## src/rtl/relu_act_buffer_if.sv

```systemverilog
// Write-stream and drain-stream bundle for relu_act_buffer.
// The master side drives writes and drain ready. The slave side is the buffer.
interface relu_act_buffer_if #(
    parameter int DATA_W = 32,
    parameter int ADDR_W = 5
);
    logic              in_valid;
    logic [ADDR_W-1:0] in_addr;
    logic [DATA_W-1:0] in_data;

    logic              out_valid;
    logic              out_ready;
    logic [DATA_W-1:0] out_data;
    logic [ADDR_W-1:0] out_addr;
    logic              out_last;

    modport master (
        output in_valid, in_addr, in_data, out_ready,
        input  out_valid, out_data, out_addr, out_last
    );

    modport slave (
        input  in_valid, in_addr, in_data, out_ready,
        output out_valid, out_data, out_addr, out_last
    );
endinterface

```

## src/rtl/relu_act_buffer.sv

```systemverilog
// Collects one frame of ReLU activations and then drains it in address order.
// Optional ACT_BUF_ZERO_CNT_EN adds a saturating count of zero-valued writes on zero_cnt_o.
module relu_act_buffer #(
    parameter int DEPTH  = 32,
    parameter int DATA_W = 32,
    parameter int ADDR_W = 5
) (
    input  logic               clk,
    input  logic               rst_n,
    input  logic               start_i,
    input  logic [5:0]         frame_len_i,
    relu_act_buffer_if.slave   bus,
    output logic               busy_o,
    output logic               frame_done_o,
    output logic               err_dup_o,
    output logic               err_drop_o,
    output logic [5:0]         zero_cnt_o
);
    // Shared width for comparing addresses against the 6-bit frame length.
    localparam int CW = (ADDR_W > 6) ? ADDR_W : 6;

    typedef enum logic [1:0] {S_IDLE, S_COLLECT, S_DRAIN} state_t;

    state_t            state_q, state_d;
    logic [DATA_W-1:0] mem [DEPTH];
    logic [DEPTH-1:0]  fill_q, fill_d;
    logic [DEPTH-1:0]  hit_vec;
    logic [5:0]        len_q, len_d;
    logic [5:0]        count_q, count_d;
    logic [ADDR_W-1:0] rd_ptr_q, rd_ptr_d;
    logic              err_dup_q, err_dup_d;
    logic              err_drop_q, err_drop_d;
    logic              frame_done_q, frame_done_d;

    logic len_ok, start_acc, in_range, wr_acc, hit, wr_new, drop;
    logic xfer, is_last, collect_done;

    assign len_ok       = (frame_len_i != 6'd0) && (frame_len_i <= 6'(DEPTH));
    assign start_acc    = (state_q == S_IDLE) && start_i && len_ok;
    assign in_range     = CW'(bus.in_addr) < CW'(len_q);
    assign wr_acc       = (state_q == S_COLLECT) && bus.in_valid && in_range;
    assign hit          = |hit_vec;
    assign wr_new       = wr_acc && !hit;
    assign drop         = bus.in_valid && (((state_q == S_IDLE) && !start_acc) ||
                                           ((state_q == S_COLLECT) && !in_range) ||
                                           (state_q == S_DRAIN));
    assign xfer         = (state_q == S_DRAIN) && bus.out_ready;
    assign is_last      = CW'(rd_ptr_q) == (CW'(len_q) - CW'(1));
    assign collect_done = (state_q == S_COLLECT) && wr_new && ((count_q + 6'd1) == len_q);

    // Per-entry fill tracking: a hit means this address already arrived in the frame.
    generate
        for (genvar gi = 0; gi < DEPTH; gi++) begin : g_fill
            assign hit_vec[gi] = fill_q[gi] && (CW'(bus.in_addr) == CW'(gi));
            assign fill_d[gi]  = start_acc ? 1'b0 :
                                 (fill_q[gi] || (wr_acc && (CW'(bus.in_addr) == CW'(gi))));
        end
    endgenerate

    always_comb begin
        len_d        = start_acc ? frame_len_i : len_q;
        count_d      = start_acc ? 6'd0 : (wr_new ? count_q + 6'd1 : count_q);
        err_dup_d    = start_acc ? 1'b0 : (err_dup_q || (wr_acc && hit));
        err_drop_d   = start_acc ? 1'b0 : (err_drop_q || drop);
        frame_done_d = collect_done;
        rd_ptr_d     = rd_ptr_q;
        if (collect_done) begin
            rd_ptr_d = '0;
        end else if (xfer) begin
            rd_ptr_d = is_last ? '0 : rd_ptr_q + ADDR_W'(1);
        end
    end

    // State register
    always_ff @(posedge clk or negedge rst_n) begin
        if (!rst_n) begin
            state_q      <= S_IDLE;
            fill_q       <= '0;
            len_q        <= '0;
            count_q      <= '0;
            rd_ptr_q     <= '0;
            err_dup_q    <= 1'b0;
            err_drop_q   <= 1'b0;
            frame_done_q <= 1'b0;
        end else begin
            state_q      <= state_d;
            fill_q       <= fill_d;
            len_q        <= len_d;
            count_q      <= count_d;
            rd_ptr_q     <= rd_ptr_d;
            err_dup_q    <= err_dup_d;
            err_drop_q   <= err_drop_d;
            frame_done_q <= frame_done_d;
        end
    end

    // Storage is deliberately left unreset; only entries written this frame are drained.
    always_ff @(posedge clk) begin
        if (wr_acc) begin
            mem[bus.in_addr] <= bus.in_data;
        end
    end

    // Next-state logic
    always_comb begin
        state_d = state_q;
        case (state_q)
            S_IDLE:    if (start_acc) state_d = S_COLLECT;
            S_COLLECT: if (collect_done) state_d = S_DRAIN;
            S_DRAIN:   if (xfer && is_last) state_d = S_IDLE;
            default:   state_d = S_IDLE;
        endcase
    end

    // Output logic
    always_comb begin
        busy_o        = (state_q != S_IDLE);
        bus.out_valid = (state_q == S_DRAIN);
        bus.out_addr  = '0;
        bus.out_data  = '0;
        bus.out_last  = 1'b0;
        if (state_q == S_DRAIN) begin
            bus.out_addr = rd_ptr_q;
            bus.out_data = mem[rd_ptr_q];
            bus.out_last = is_last;
        end
        frame_done_o = frame_done_q;
        err_dup_o    = err_dup_q;
        err_drop_o   = err_drop_q;
    end

`ifdef ACT_BUF_ZERO_CNT_EN
    logic [5:0] zero_cnt_q;

    always_ff @(posedge clk or negedge rst_n) begin
        if (!rst_n) begin
            zero_cnt_q <= '0;
        end else if (start_acc) begin
            zero_cnt_q <= '0;
        end else if (wr_acc && (bus.in_data == '0) && (zero_cnt_q != 6'd63)) begin
            zero_cnt_q <= zero_cnt_q + 6'd1;
        end
    end

    assign zero_cnt_o = zero_cnt_q;
`else
    assign zero_cnt_o = '0;
`endif

endmodule

```

## src/flat_wrapper.sv

```systemverilog
// flat-port wrapper written by rule: the top's interface ports become plain ports
module relu_act_buffer_flat 
#(
    parameter int DEPTH  = 32,
    parameter int DATA_W = 32,
    parameter int ADDR_W = 5
)
  (clk, rst_n, start_i, frame_len_i, busy_o, frame_done_o, err_dup_o, err_drop_o, zero_cnt_o, bus_in_valid, bus_in_addr, bus_in_data, bus_out_ready, bus_out_valid, bus_out_data, bus_out_addr, bus_out_last);
  relu_act_buffer_if #(.DATA_W(DATA_W), .ADDR_W(ADDR_W)) bus_i ();
  input  logic clk;
  input  logic rst_n;
  input  logic start_i;
  input  logic [5:0] frame_len_i;
  output logic busy_o;
  output logic frame_done_o;
  output logic err_dup_o;
  output logic err_drop_o;
  output logic [5:0] zero_cnt_o;
  input wire logic [$bits(bus_i.in_valid)-1:0] bus_in_valid;
  input wire logic [$bits(bus_i.in_addr)-1:0] bus_in_addr;
  input wire logic [$bits(bus_i.in_data)-1:0] bus_in_data;
  input wire logic [$bits(bus_i.out_ready)-1:0] bus_out_ready;
  output wire logic [$bits(bus_i.out_valid)-1:0] bus_out_valid;
  output wire logic [$bits(bus_i.out_data)-1:0] bus_out_data;
  output wire logic [$bits(bus_i.out_addr)-1:0] bus_out_addr;
  output wire logic [$bits(bus_i.out_last)-1:0] bus_out_last;
  assign bus_i.in_valid = bus_in_valid;
  assign bus_i.in_addr = bus_in_addr;
  assign bus_i.in_data = bus_in_data;
  assign bus_i.out_ready = bus_out_ready;
  assign bus_out_valid = bus_i.out_valid;
  assign bus_out_data = bus_i.out_data;
  assign bus_out_addr = bus_i.out_addr;
  assign bus_out_last = bus_i.out_last;
  relu_act_buffer #(.DEPTH(DEPTH), .DATA_W(DATA_W), .ADDR_W(ADDR_W)) u_core (.clk(clk), .rst_n(rst_n), .start_i(start_i), .frame_len_i(frame_len_i), .bus(bus_i), .busy_o(busy_o), .frame_done_o(frame_done_o), .err_dup_o(err_dup_o), .err_drop_o(err_drop_o), .zero_cnt_o(zero_cnt_o));
endmodule
```

## config.mk

```make
export PLATFORM = ihp-sg13g2
export DESIGN_NAME = relu_act_buffer_flat
export DESIGN_NICKNAME = d
export VERILOG_FILES = /design/src/rtl/relu_act_buffer_if.sv /design/src/rtl/relu_act_buffer.sv /design/src/flat_wrapper.sv
export SDC_FILE = /design/constraint.sdc
export NUM_CORES = 1
export LEC_CHECK = 0
export ABC_AREA = 0
export BUFFER_PORTS_ARGS = -buffer_cell sg13g2_buf_4
export CAP_MARGIN = 20
export CELL_PAD_IN_SITES_DETAIL_PLACEMENT = 1
export CELL_PAD_IN_SITES_GLOBAL_PLACEMENT = 1
export CORE_MARGIN = 20
export CORE_UTILIZATION = 40
export CTS_BUF_LIST = sg13g2_buf_16
export CTS_CLUSTER_SIZE = 4
export DETAILED_ROUTE_END_ITERATION = 10
export PLACE_DENSITY_LB_ADDON = 0.1
export SKIP_LAST_GASP = 1
export SLEW_MARGIN = 20
export SYNTH_ARGS = -nofsm -noshare
export SYNTH_HDL_FRONTEND = slang
export SYNTH_SLANG_ARGS = --single-unit
```

## constraint.sdc

```tcl
create_clock -name clk -period 2.3 [get_ports clk]
set_clock_uncertainty 0.05 [all_clocks]
set_input_delay 0.23 -clock clk [delete_from_list [all_inputs] [get_ports clk]]
set_output_delay 0.23 -clock clk [all_outputs]
set_load 0.02 [all_outputs]
```

# --- Word-level counts from Yosys, hierarchy flattened ---
# Memories as Yosys holds them, arrays and structs flattened.
# Cells that the tools add are included.
totals:
  ram_bits: 1024
  latch_bits: 0
  mem_bits_ro: 0
  memories: 1
  out_inout_bits: 49
  ff_bits: 54
classes:
  bitwise: 0
  eq_ne: 38
  addsub: 3
  div: 0
  n_shift: 0
  n_lt_le_gt_ge: 2
  muxes: 48
  reduce_logical: 125
  n_mul: 0
memory_table:
  columns: ["memory", "depth", "width", "read_ports", "rd_ports_with_merged_regs", "wr", "line", "text"]
  rows:
  - ["u_core.mem", 32, 32, 1, 0, 1, "relu_act_buffer.sv:25", "logic [DATA_W-1:0] mem [DEPTH];"]
ops:
  columns: ["operator", "n"]
  rows:
  - ["$eq 5x5->1 const B", 16]
  - ["$logic_and 1x1->1", 78]
  - ["$eq 5x4->1 const B", 8]
  - ["$mux 1", 37]
  - ["$logic_or 1x1->1", 36]
  - ["$mux 32", 1]
  - ["$reduce_or 32->1", 1]
  - ["$eq 5x3->1 const B", 4]
  - ["$mux 5", 4]
  - ["$mux 6", 2]
  - ["$eq 5x2->1 const B", 2]
  - ["$add 6x1->6 const B", 1]
  - ["$eq 5x6->1", 1]
  - ["$eq 6x6->1", 1]
  - ["$le 6x6->1 const B", 1]
  - ["$lt 5x6->1", 1]
  - ["$mux 2", 3]
  - ["$ne 2x1->1 const B", 3]
  - ["$pmux 2 s3", 1]
  - ["$reduce_bool 2->1", 3]
  - ["$reduce_bool 6->1", 1]
  - ["$sub 6x1->6 const B", 1]
  - ["$add 5x1->5 const B", 1]
  - ["$eq 5x1->1 const B", 1]
  - ["6 further kinds", 8]

# --- Longest topological paths before layout ---
# Gate-level depths: netlist (run 1).
logic_depth:
  depth_word: 10
  depth_mapped: 12

# --- Least setup slack after synthesis (run 1) ---
# No wires, ideal clock.
synth_path:
  kind: "flip-flop to output port"
  from: "reg u_core.rd_ptr_q[0]"
  to: "out bus_out_data[2]"
  arrival_ns: 1.395
  path_slack_ns: 0.625
  path_stages_with_launch: 9
  path_cell_list: "dfrbpq_1 buf_2 buf_4 buf_2 buf_2 mux4_1 mux4_1 a22oi_1 inv_1"
synth_via:
  elab_chain_cells: 2
synth_lines:
  columns: ["element", "line", "text"]
  rows:
  - ["from (decl)", "relu_act_buffer.sv:30", "logic [ADDR_W-1:0] rd_ptr_q, rd_ptr_d;"]
  - ["from (signal assigned)", "relu_act_buffer.sv:90", "rd_ptr_q <= rd_ptr_d;"]
  - ["$mem_v2 32x32", null, null]
  - ["$mux 32", "relu_act_buffer.sv:122", "if (state_q == S_DRAIN) begin"]
  - ["to (decl)", "flat_wrapper.sv:24", "output wire logic [$bits(bus_i.out_data)-1:0] bus_out_data;"]
# Every way passes these cells.

# --- Final worst setup path (run 1) ---
layout_path:
  from: "reg u_core.rd_ptr_q[1]"
  to: "out bus_out_data[17]"
# Same word-level chain as after synthesis.

==> impl_metrics.yaml, run 1 <==
run_status:
  status: "complete, but fails checks"
  failed_checks: "fanout limit"
timing:
  fin_ws_ns: 0.0271
  slew_viol_final: 0
  drv_fanout: 1
  setup_viol: 0
  final.min_clock_period_ns: 2.27
  period_share: 0.988
  finalHoldViolCount: 0
  slew-limit-headroom: 0.800
  worst_slew_pin_slew_ns: 0.500
  rsz0062_at_grt: "yes"
  max_freq_mhz: 440
detailed_routing:
  drc: 0
  wl_per_cell_um: 41.8
  final_antenna_net_count: 0
  routed_wl_um: 222000
  drtPass1Iterations: 6
  drt_iter0_drc: 1128
  viasPerCell: 6.03
  vias: 32000
power:
  p_switching_mw: 16.7
  combPwrFrac: 0.185
  ir_worst_vdd_mv: 12.4
  p_clk_frac: 0.397
  p_leak_nw: 7300
  intPower_mw: 67.3
  p_per_area_nw_per_um2: 680
  swShare: 0.198
  seq_power_share: 0.418
clock_tree:
  cts-root-buf: "buf_16"
  cts.sinks: 1078
  clk_pin_slew_ns: 0.02
  cts_buffers: 351
  cts_tree: "built"
  cts_buffer_depth: 4
  htreeDepth: 6
  clk_latency_ns: 0.43
worst_setup_path:
  cp_slowest_cell: "dfrbpq_2"
  crit_required_ns: 2.02
  worst_path_largest_cell_delay_ns: 0.25
  crit_fanout: 7
  critPathKind: "reg -> out"
  rr_worst_depth: 8
  path_buf_inv: 5
  start_kind: "register"
  path_depth: 11
  critPathTopFamily: "compound AO/OA/AOI/OAI gates"
  critPathArrivalTime_ns: 1.99
  path_cells: "buf_8, buf_16, buf_16, mux2_1, a221oi_1, a21oi_1, o21ai_1, o21ai_1, a22oi_1, inv_1, buf_8"
  endpoint_kind: "output port"
grt:
  overflow: 0
  metal4_usage: 0.00140
  grt_max_degree: 17
  use_metal3: 0.182
  grt_first_pass_wirelength_um: 315000
  grt_pass1_vias: 35700
  grtUsageTotal: 0.104
  gr-usage-metal2: 0.237
  grt-busiest-layer: "Metal2"
  antenna_found_initial: 1
yosys:
  synth_most_common_cell: "mux2_1"
  yosysSeqAreaShare: 0.573
  ys_seq_elements: 1078
  synth_top_area_frac: 0.573
  ys_warn_count: 1
  yosysTopAreaCell: "dfrbpq_1"
  syn_inst: 3524
  ys_top_cells_by_count: "mux2_1, dfrbpq_1, mux4_1"
  synth_cell_type_count: 35
  synth.area.top_cells: "dfrbpq_1, mux2_1, mux4_1, buf_4, buf_1"
  synth_flop_cell: "dfrbpq_1"
  syn-cell-area_um2: 92200
  synth_area_per_cell_um2: 26.2
place:
  port_buffers: 90
  gp_congestion: 0.467
  pre_cts_ws_ns: 0.00283
  dpl_cell_area_um2: 102000
  hpwl_um: 160000
run:
  maxCapViolCount: 0
floorplanning:
  ios: 97
  die_area_um2: 271000
  initial_core_util: 0.404
  core_um2: 228000
  n_tap_cell: 0
  dieWidth_um: 520
  fp.dieH_um: 520
  rows: 126
final_layout:
  fin_area_um2: 124000
  n_antenna_cell: 0
  fin_nets: 5307
  syn_to_final_growth_pct: 34.0
  drive_gt1_frac: 0.167
worst_hold_path:
  min_path_type: "in -> reg"
  min_path_cells: 3
==> cell type report <==
class,instances,area (µm²)
flip-flops and latches,1078,52800
multi-input cells,1981,35100
clock buffers,393,17800
clock inverters,1,7.26
inverters,39,230
fillers,12800,105000
tie cells,1030,7480
repair buffers,778,10200
==> cell families (layout without fill, tap and decap cells) <==
| logic type | after synthesis | count (layout) | share of synthesized area |
|---|---|---|---|
| muxes | 1343 | 1343 | 0.313 |
| DFF | 1078 | 1078 | 0.573 |
| buffers and inverters | 463 | 1211 | 0.0494 |
| and+or+nand+nor | 336 | 336 | 0.0307 |
| AOI/OAI and AO/OA | 295 | 295 | 0.0334 |
| xor gates and xnor gates | 7 | 7 | 0.00110 |
| other | 2 | 1030 | 0.000157 |
==> per-layer routing <==
metal | up-vias | wire length (µm) | part of all wire
Metal5 | - | 36 | 0.00016
Metal4 | 7 | 1930 | 0.0087
Metal3 | 225 | 106000 | 0.48
Metal2 | 15200 | 114000 | 0.51
Metal1 | 16500 | - | -
==> power by group through the flow <==
stage	clock (mW)	combinational [mW]	sequential [mW]
after floorplan	0	10.5	34.4
after global placement	0	13.6	35.2
after detailed placement	0	13.7	35.3
after CTS	33.4	14.5	35.2
after global routing	34.3	16.6	35.6
final	33.3	15.6	35.1
==> state kept, by name (all words and copies together), names as in the netlist <==
name,cells
u_core.fill_q,32
u_core.err_dup_o,1
u_core.count_q,6
u_core.rd_ptr_q,5
u_core.len_q,6
u_core.state_q,2
u_core.mem,1024
u_core.err_drop_o,1
u_core.frame_done_o,1
==> worst paths after layout <==
| kind | start | endpoint | slack, ns |
|---|---|---|---|
| max | u_core.rd_ptr_q[1] | bus_out_data[17] | 0.03 |
| min | bus_in_data[15] | u_core.mem[10][15] | 0.13 |
| max reg2reg | u_core.len_q[4] | u_core.mem[31][30] | 0.18 |
| min reg2reg | u_core.err_drop_o | u_core.err_drop_o | 0.23 |
| max in group asynchronous | rst_n | u_core.fill_q[1] | 1.28 |
| min in group asynchronous | rst_n | u_core.len_q[1] | 0.36 |
==> worst min-delay path: stages <==
cell	delay, ns
buf_4	0.07
buf_1	0.13
mux2_1	0.13
==> through the flow <==
stage / TNS [ns] / std cells / utilization / hold slack [ns] / power, mW
6_report: 0 / 5300 / 0.541 / 0.128 / 84.0
3_3_place_gp: 0 / 4810 / 0.448 / 0.228 / 48.8
5_1_grt: -2.29 / 5300 / 0.541 / 0.0463 / 86.5
2_1_floorplan: 0 / 4552 / - / 0.219 / 44.9
3_5_place_dp: 0 / 4810 / 0.448 / 0.227 / 49.0
4_1_cts: -0.547 / 5263 / 0.534 / 0.0291 / 83.1
==> cell usage in the layout, fill, tap and decap left out, types with 18 or more instances in the layout <==
cell           Yosys  layout
a21o_1            19      18
o21ai_1           74      74
dlygate4sd3_1      0      41
mux4_1           223     223
a21oi_2            0      18
and2_1            23      20
tiehi              1    1024
a21oi_1           96      78
nor2_1           109     101
nor3_1            28      21
buf_2            120     138
nand2b_1          24      23
or2_1             19      19
inv_1             38      33
a221oi_1          40      40
buf_1            187     312
buf_4             95     162
buf_8             22      94
buf_16             0     424
a22oi_1           66      66
mux2_1          1120    1120
dfrbpq_1        1078    1075
nand2_1           72      67
==> repair_timing <==
action / CTS / global route
pin swaps: 31 / 60
hold endpoints to repair: 154 / 0
setup endpoints to repair: 34 / 44
hold buffers: 41 / 0
resized for setup: 158 / 166
setup buffers: 20 / 41
gates cloned: 0 / 0
(Power assumes the default switching activity.)
==> inputs of run 2 (changes only) <==
--- a/config.mk
+++ b/config.mk
@@ -12,7 +12,7 @@
 export CELL_PAD_IN_SITES_GLOBAL_PLACEMENT = 1
 export CORE_MARGIN = 20
 export CORE_UTILIZATION = 40
-export CTS_BUF_LIST = sg13g2_buf_16
+export CTS_BUF_LIST = sg13g2_buf_4
 export CTS_CLUSTER_SIZE = 4
 export DETAILED_ROUTE_END_ITERATION = 10
 export PLACE_DENSITY_LB_ADDON = 0.1
==> constraint.sdc (replaced) <==
create_clock -name clk -period 2.9 [get_ports clk]
set_clock_uncertainty 0.05 [all_clocks]
set_input_delay 0.29 -clock clk [delete_from_list [all_inputs] [get_ports clk]]
set_output_delay 0.29 -clock clk [all_outputs]
set_load 0.02 [all_outputs]
==> run 2 against run 1 <==
Net effect: largest cell class unchanged; highest routed layer unchanged; worst hold slack improved by 0.012 ns; final cell count shrank 1.5%; register-to-register slack gained 0.42 ns; die area stayed put; the run still ends with fanout limit unresolved.
==> impl_metrics.yaml, run 2 (synthesis gave the netlist of run 1 again) <==
timing:
  slew-limit-headroom: 0.762
  max_freq_mhz: 372
  setup_viol: 0
  finalHoldViolCount: 0
  rsz0062_at_grt: "yes"
  setup_tns_ns: 0
  slew_viol_final: 0
  period_share: 0.926
  final.min_clock_period_ns: 2.69
  fin_ws_ns: 0.214
  drv_fanout: 1
  worst_slew_pin_slew_ns: 0.597
final_layout:
  layout_commonest_cell: "mux2_1"
  top_register: "u_core.mem"
  fin_nets: 5226
  fin_area_um2: 109000
  seqCellArea_um2: 52800
  largest_reg_flops: 1024
  syn_to_final_growth_pct: 17.7
  multi_input_area_um2: 34900
  n_antenna_cell: 0
  nFillCells: 13900
  final_cell_mix: "mux2_1, dfrbpq_1, tiehi, buf_4, buf_1"
  reg_top3: "u_core.mem x1024, u_core.fill_q x32"
  fin_util: 0.475
  drive_gt1_frac: 0.141
run_status:
  status: "complete, but fails checks"
  failed_checks: "fanout limit"
worst_hold_path:
  hold_start: "bus_in_data[3]"
  min_path_type: "in -> reg"
clock_tree:
  cts.sinks: 1078
  cts-root-buf: "buf_4"
  cts_tree: "built"
  cts_buffer_depth: 4
  clk_pin_slew_ns: 0.04
  cts_buffers: 351
  clk_latency_ns: 0.70
  htreeDepth: 6
worst_setup_path:
  endpoint_kind: "output port"
  critPathKind: "reg -> out"
  crit_required_ns: 2.56
  start_kind: "register"
  critPathTopFamily: "buffers and inverters"
  worst_path_largest_cell_delay_ns: 0.31
  path_buf_inv: 5
  critPathArrivalTime_ns: 2.35
  path_cells: "buf_8, buf_4, buf_8, buf_1, mux4_1, mux4_1, nand2_1, o21ai_1, buf_4"
  startpoint: "u_core.rd_ptr_q[0]"
  r2r-start: "u_core.len_q[2]"
  crit_fanout: 8
  cp_slowest_cell: "mux4_1"
place:
  hpwl_um: 159000
  pre_cts_ws_ns: 0.393
  dpl_cell_area_um2: 101000
  port_buffers: 90
  gp_congestion: 0.468
detailed_routing:
  drt_iter0_drc: 1296
  viasPerCell: 6.10
  vias: 31800
  drtPass1Iterations: 5
  drc: 0
  final_antenna_net_count: 0
  wl_per_cell_um: 42.1
  routed_wl_um: 220000
run:
  maxCapViolCount: 0
grt:
  antenna_found_initial: 2
  overflow: 0
  grtUsageTotal: 0.103
  grt_max_degree: 17
  grt_first_pass_wirelength_um: 311000
  grt_pass1_vias: 35300
floorplanning:
  initial_core_util: 0.404
  n_tap_cell: 0
  rows: 126
  die_area_um2: 271000
  core_um2: 228000
  fp.dieH_um: 520
  ios: 97
  dieWidth_um: 520
power:
  ir_worst_vdd_mv: 6.80
  total_power_mw: 47.9
  p_leak_nw: 7770
  p_per_area_nw_per_um2: 441
[run 2: report_power, final]
| group | internal [mW] | switching [mW] |
|---|---|---|
| logic | 6.48 | 4.52 |
| registers | 26.2 | 1.59 |
| clock network | 4.94 | 4.17 |
[run 2: worst paths after layout]
kind,endpoint,slack [ns],cells after the start
max,bus_out_data[16],0.21,9
min,u_core.mem[20][3],0.14,3
max reg2reg,u_core.mem[29][18],0.60,9
min reg2reg,u_core.fill_q[21],0.24,2
max in group asynchronous,u_core.fill_q[6],1.59,6
min in group asynchronous,u_core.len_q[1],0.51,3
[run 2: layer usage]
layer	up-vias	routed length, µm	GRT usage
Metal1	16200	-	-
Metal4	7	1870	0.000532
Metal5	-	72	0
Metal2	15300	110000	0.230
Metal3	258	108000	0.186
[run 2: stage by stage]
step	hold WS, ns	instances
after floorplan	0.219	4552
after global placement	0.226	4759
after detailed placement	0.230	4759
after CTS	0.0299	5200
after global routing	0.00163	5220
final	0.140	5220
[run 2: worst min-delay path, delay by kind of cell]
kind / cells / cell delay (ns)
buffers and inverters: 2 / 0.46
multiplexers: 1 / 0.11
[run 2: layout make-up]
cell class / instances / area share
clock buffer: 393 / 0.0526
clock inverter: 2 / 0.000100
inverter: 39 / 0.00204
multi-input combinational: 1981 / 0.321
sequential: 1078 / 0.487
tie: 1030 / 0.0689
timing repair buffer: 697 / 0.0683
[run 2: timing repair]
item	CTS	global route
hold buffers	46	15
gates resized for setup	75	95
cloned	0	0
pin swaps	1	11
hold endpoints to repair	641	34
setup endpoints to repair	33	35
setup buffers	0	5
==> inputs of run 3 (changes only) <==
==> constraint.sdc (replaced) <==
create_clock -name clk -period 3.45 [get_ports clk]
set_clock_uncertainty 0.05 [all_clocks]
set_input_delay 0.345 -clock clk [delete_from_list [all_inputs] [get_ports clk]]
set_output_delay 0.345 -clock clk [all_outputs]
set_load 0.02 [all_outputs]
==> run 3 against run 2 <==
Net effect: the flow still finishes with violations (fanout limit); sequential cell count did not move; critical path depth stayed put; sequential share of layout area up 0.60 points; wire length shrank 0.36%; worst hold slack got worse by 0.026 ns; core utilization shrank 0.59 points; final cell count down 0.94%; clock power shrank 16%; total power fell by 17%; register-to-register slack better by 0.40 ns; worst setup slack better by 0.036 ns; combinational power decreased by 19%; highest routed layer unchanged.
==> impl_metrics.yaml, run 3 (synthesis gave the netlist of run 1 again) <==
run_status:
  status: "complete, but fails checks"
  failed_checks: "fanout limit"
timing:
  final.min_clock_period_ns: 3.20
  period_share: 0.928
  finalHoldViolCount: 0
  slew-limit-headroom: 0.694
  rsz0062_at_grt: "no"
  setup_tns_ns: 0
  setup_viol: 0
  slew_viol_final: 0
  worst_slew_pin_slew_ns: 0.767
  max_freq_mhz: 312
  fin_ws_ns: 0.249
  drv_fanout: 1
final_layout:
  final_cell_mix: "mux2_1, dfrbpq_1, tiehi, buf_4, buf_1"
  syn_to_final_growth_pct: 16.2
  layout_commonest_cell: "mux2_1"
  largest_reg_flops: 1024
  drive_gt1_frac: 0.120
  fin_nets: 5177
  n_antenna_cell: 0
  reg_top3: "u_core.mem x1024, u_core.fill_q x32"
  nFillCells: 14000
  top_register: "u_core.mem"
clock_tree:
  post-cts-setup-buffer-count: 0
  clk_pin_slew_ns: 0.04
  cts-root-buf: "buf_4"
  clk_latency_ns: 0.68
  cts.sinks: 1078
  htreeDepth: 6
  cts_buffer_depth: 4
  cts_tree: "built"
  cts_buffers: 351
detailed_routing:
  wl_per_cell_um: 42.4
  drtPass1Iterations: 5
  viasPerCell: 6.04
  vias: 31300
  final_antenna_net_count: 0
  drc: 0
  drt_iter0_drc: 1061
  routed_wl_um: 219000
floorplanning:
  ios: 97
  core_um2: 228000
  initial_core_util: 0.404
  rows: 126
  fp.dieH_um: 520
  n_tap_cell: 0
  dieWidth_um: 520
  die_area_um2: 271000
power:
  p_leak_nw: 7830
  intPower_mw: 31.3
  seq_power_share: 0.585
  p_per_area_nw_per_um2: 372
  ir_worst_vdd_mv: 6.04
  p_clk_frac: 0.192
  swShare: 0.214
  p_switching_mw: 8.51
  combPwrFrac: 0.223
worst_setup_path:
  start_kind: "register"
  endpoint_kind: "output port"
  critPathArrivalTime_ns: 2.81
  critPathKind: "reg -> out"
  rr_worst_depth: 10
  crit_fanout: 8
  crit_required_ns: 3.05
grt:
  grt-busiest-layer: "Metal2"
  grt_first_pass_wirelength_um: 312000
  antenna_found_initial: 3
  grt_max_degree: 17
  gr-usage-metal2: 0.231
  grt_pass1_vias: 35500
  use_metal3: 0.185
  metal4_usage: 0.00126
  grtUsageTotal: 0.103
  overflow: 0
worst_hold_path:
  min_path_cells: 6
  min_path_type: "in -> reg"
place:
  hpwl_um: 159000
  port_buffers: 90
  pre_cts_ws_ns: 0.708
  gp_congestion: 0.468
run:
  maxCapViolCount: 0
==> run 3: changes by cell type in the layout (fill, tap and decap cells not counted), moves of 4 or more <==
cell           change
inv_1              +4
inv_2              -4
dfrbpq_1           +4
dlygate4sd3_1     -16
dfrbpq_2           -4
buf_4             -52
buf_1             +63
buf_8             -23
buf_2             -21
==> run 3: worst max-delay path, stage by stage, from the launching register on <==
cell      delay (ns)
dfrbpq_1        0.28
buf_2           0.24
buf_1           0.29
buf_2           0.25
buf_1           0.28
mux4_1          0.29
mux2_1          0.12
a21oi_1         0.08
a21oi_1         0.15
buf_4           0.14
==> run 3: power groups by stage <==
| stage | Clock, mW | Combinational, mW | Sequential, mW |
|---|---|---|---|
| 2_1_floorplan | 0 | 7.02 | 22.9 |
| 3_3_place_gp | 0 | 8.73 | 23.5 |
| 3_5_place_dp | 0 | 8.80 | 23.5 |
| 4_1_cts | 7.66 | 8.91 | 23.3 |
| 5_1_grt | 8.28 | 9.57 | 23.6 |
| 6_report | 7.64 | 8.88 | 23.3 |
==> run 3: path summary, 6_finish.rpt <==
| path | endpoint | slack [ns] | start |
|---|---|---|---|
| setup reg to reg | u_core.rd_ptr_q[1] | 1.00 | u_core.rd_ptr_q[2] |
| setup / recovery | bus_out_data[22] | 0.25 | u_core.rd_ptr_q[2] |
| max in group asynchronous | u_core.fill_q[27] | 2.27 | rst_n |
| min in group asynchronous | u_core.count_q[2] | 0.20 | rst_n |
| hold / removal | u_core.err_dup_o | 0.11 | bus_in_addr[3] |
| hold reg to reg | u_core.err_drop_o | 0.24 | u_core.err_drop_o |
==> run 3: final cells by class <==
cell class	instances	area (µm²)	area share
clock inverters	2	10.9	0.000102
tie cells	1030	7480	0.0697
clock buffers	393	5700	0.0532
multi-input cells	1981	34900	0.325
repair buffers	648	6120	0.0571
flip-flops and latches	1078	52800	0.493
inverters	39	214	0.00200
==> run 3: stage by stage <==
| stage | utilization | cells | cell area [µm²] | hold WS (ns) | total power, mW |
|---|---|---|---|---|---|
| 6_report | 0.469 | 5171 | 107000 | 0.114 | 39.8 |
| 3_3_place_gp | 0.441 | 4731 | 101000 | 0.231 | 32.2 |
| 3_5_place_dp | 0.441 | 4731 | 101000 | 0.236 | 32.3 |
| 4_1_cts | 0.469 | 5170 | 107000 | 0.00149 | 39.9 |
| 2_1_floorplan | - | 4552 | 99700 | 0.219 | 29.9 |
| 5_1_grt | 0.469 | 5171 | 107000 | 0.00485 | 41.5 |
==> run 3: repair_timing <==
item                                    CTS  global route
hold buffers                             44             1
endpoints found under the setup margin    3            29
endpoints found under the hold margin   566             1
gates resized for setup                   3            38
==> run 3: layer usage <==
layer / vias to the layer above / share of wire / wire (µm)
Metal5: - / 0.000078 / 17
Metal2: 14900 / 0.50 / 110000
Metal3: 202 / 0.49 / 107000
Metal1: 16100 / - / -
Metal4: 4 / 0.0093 / 2030
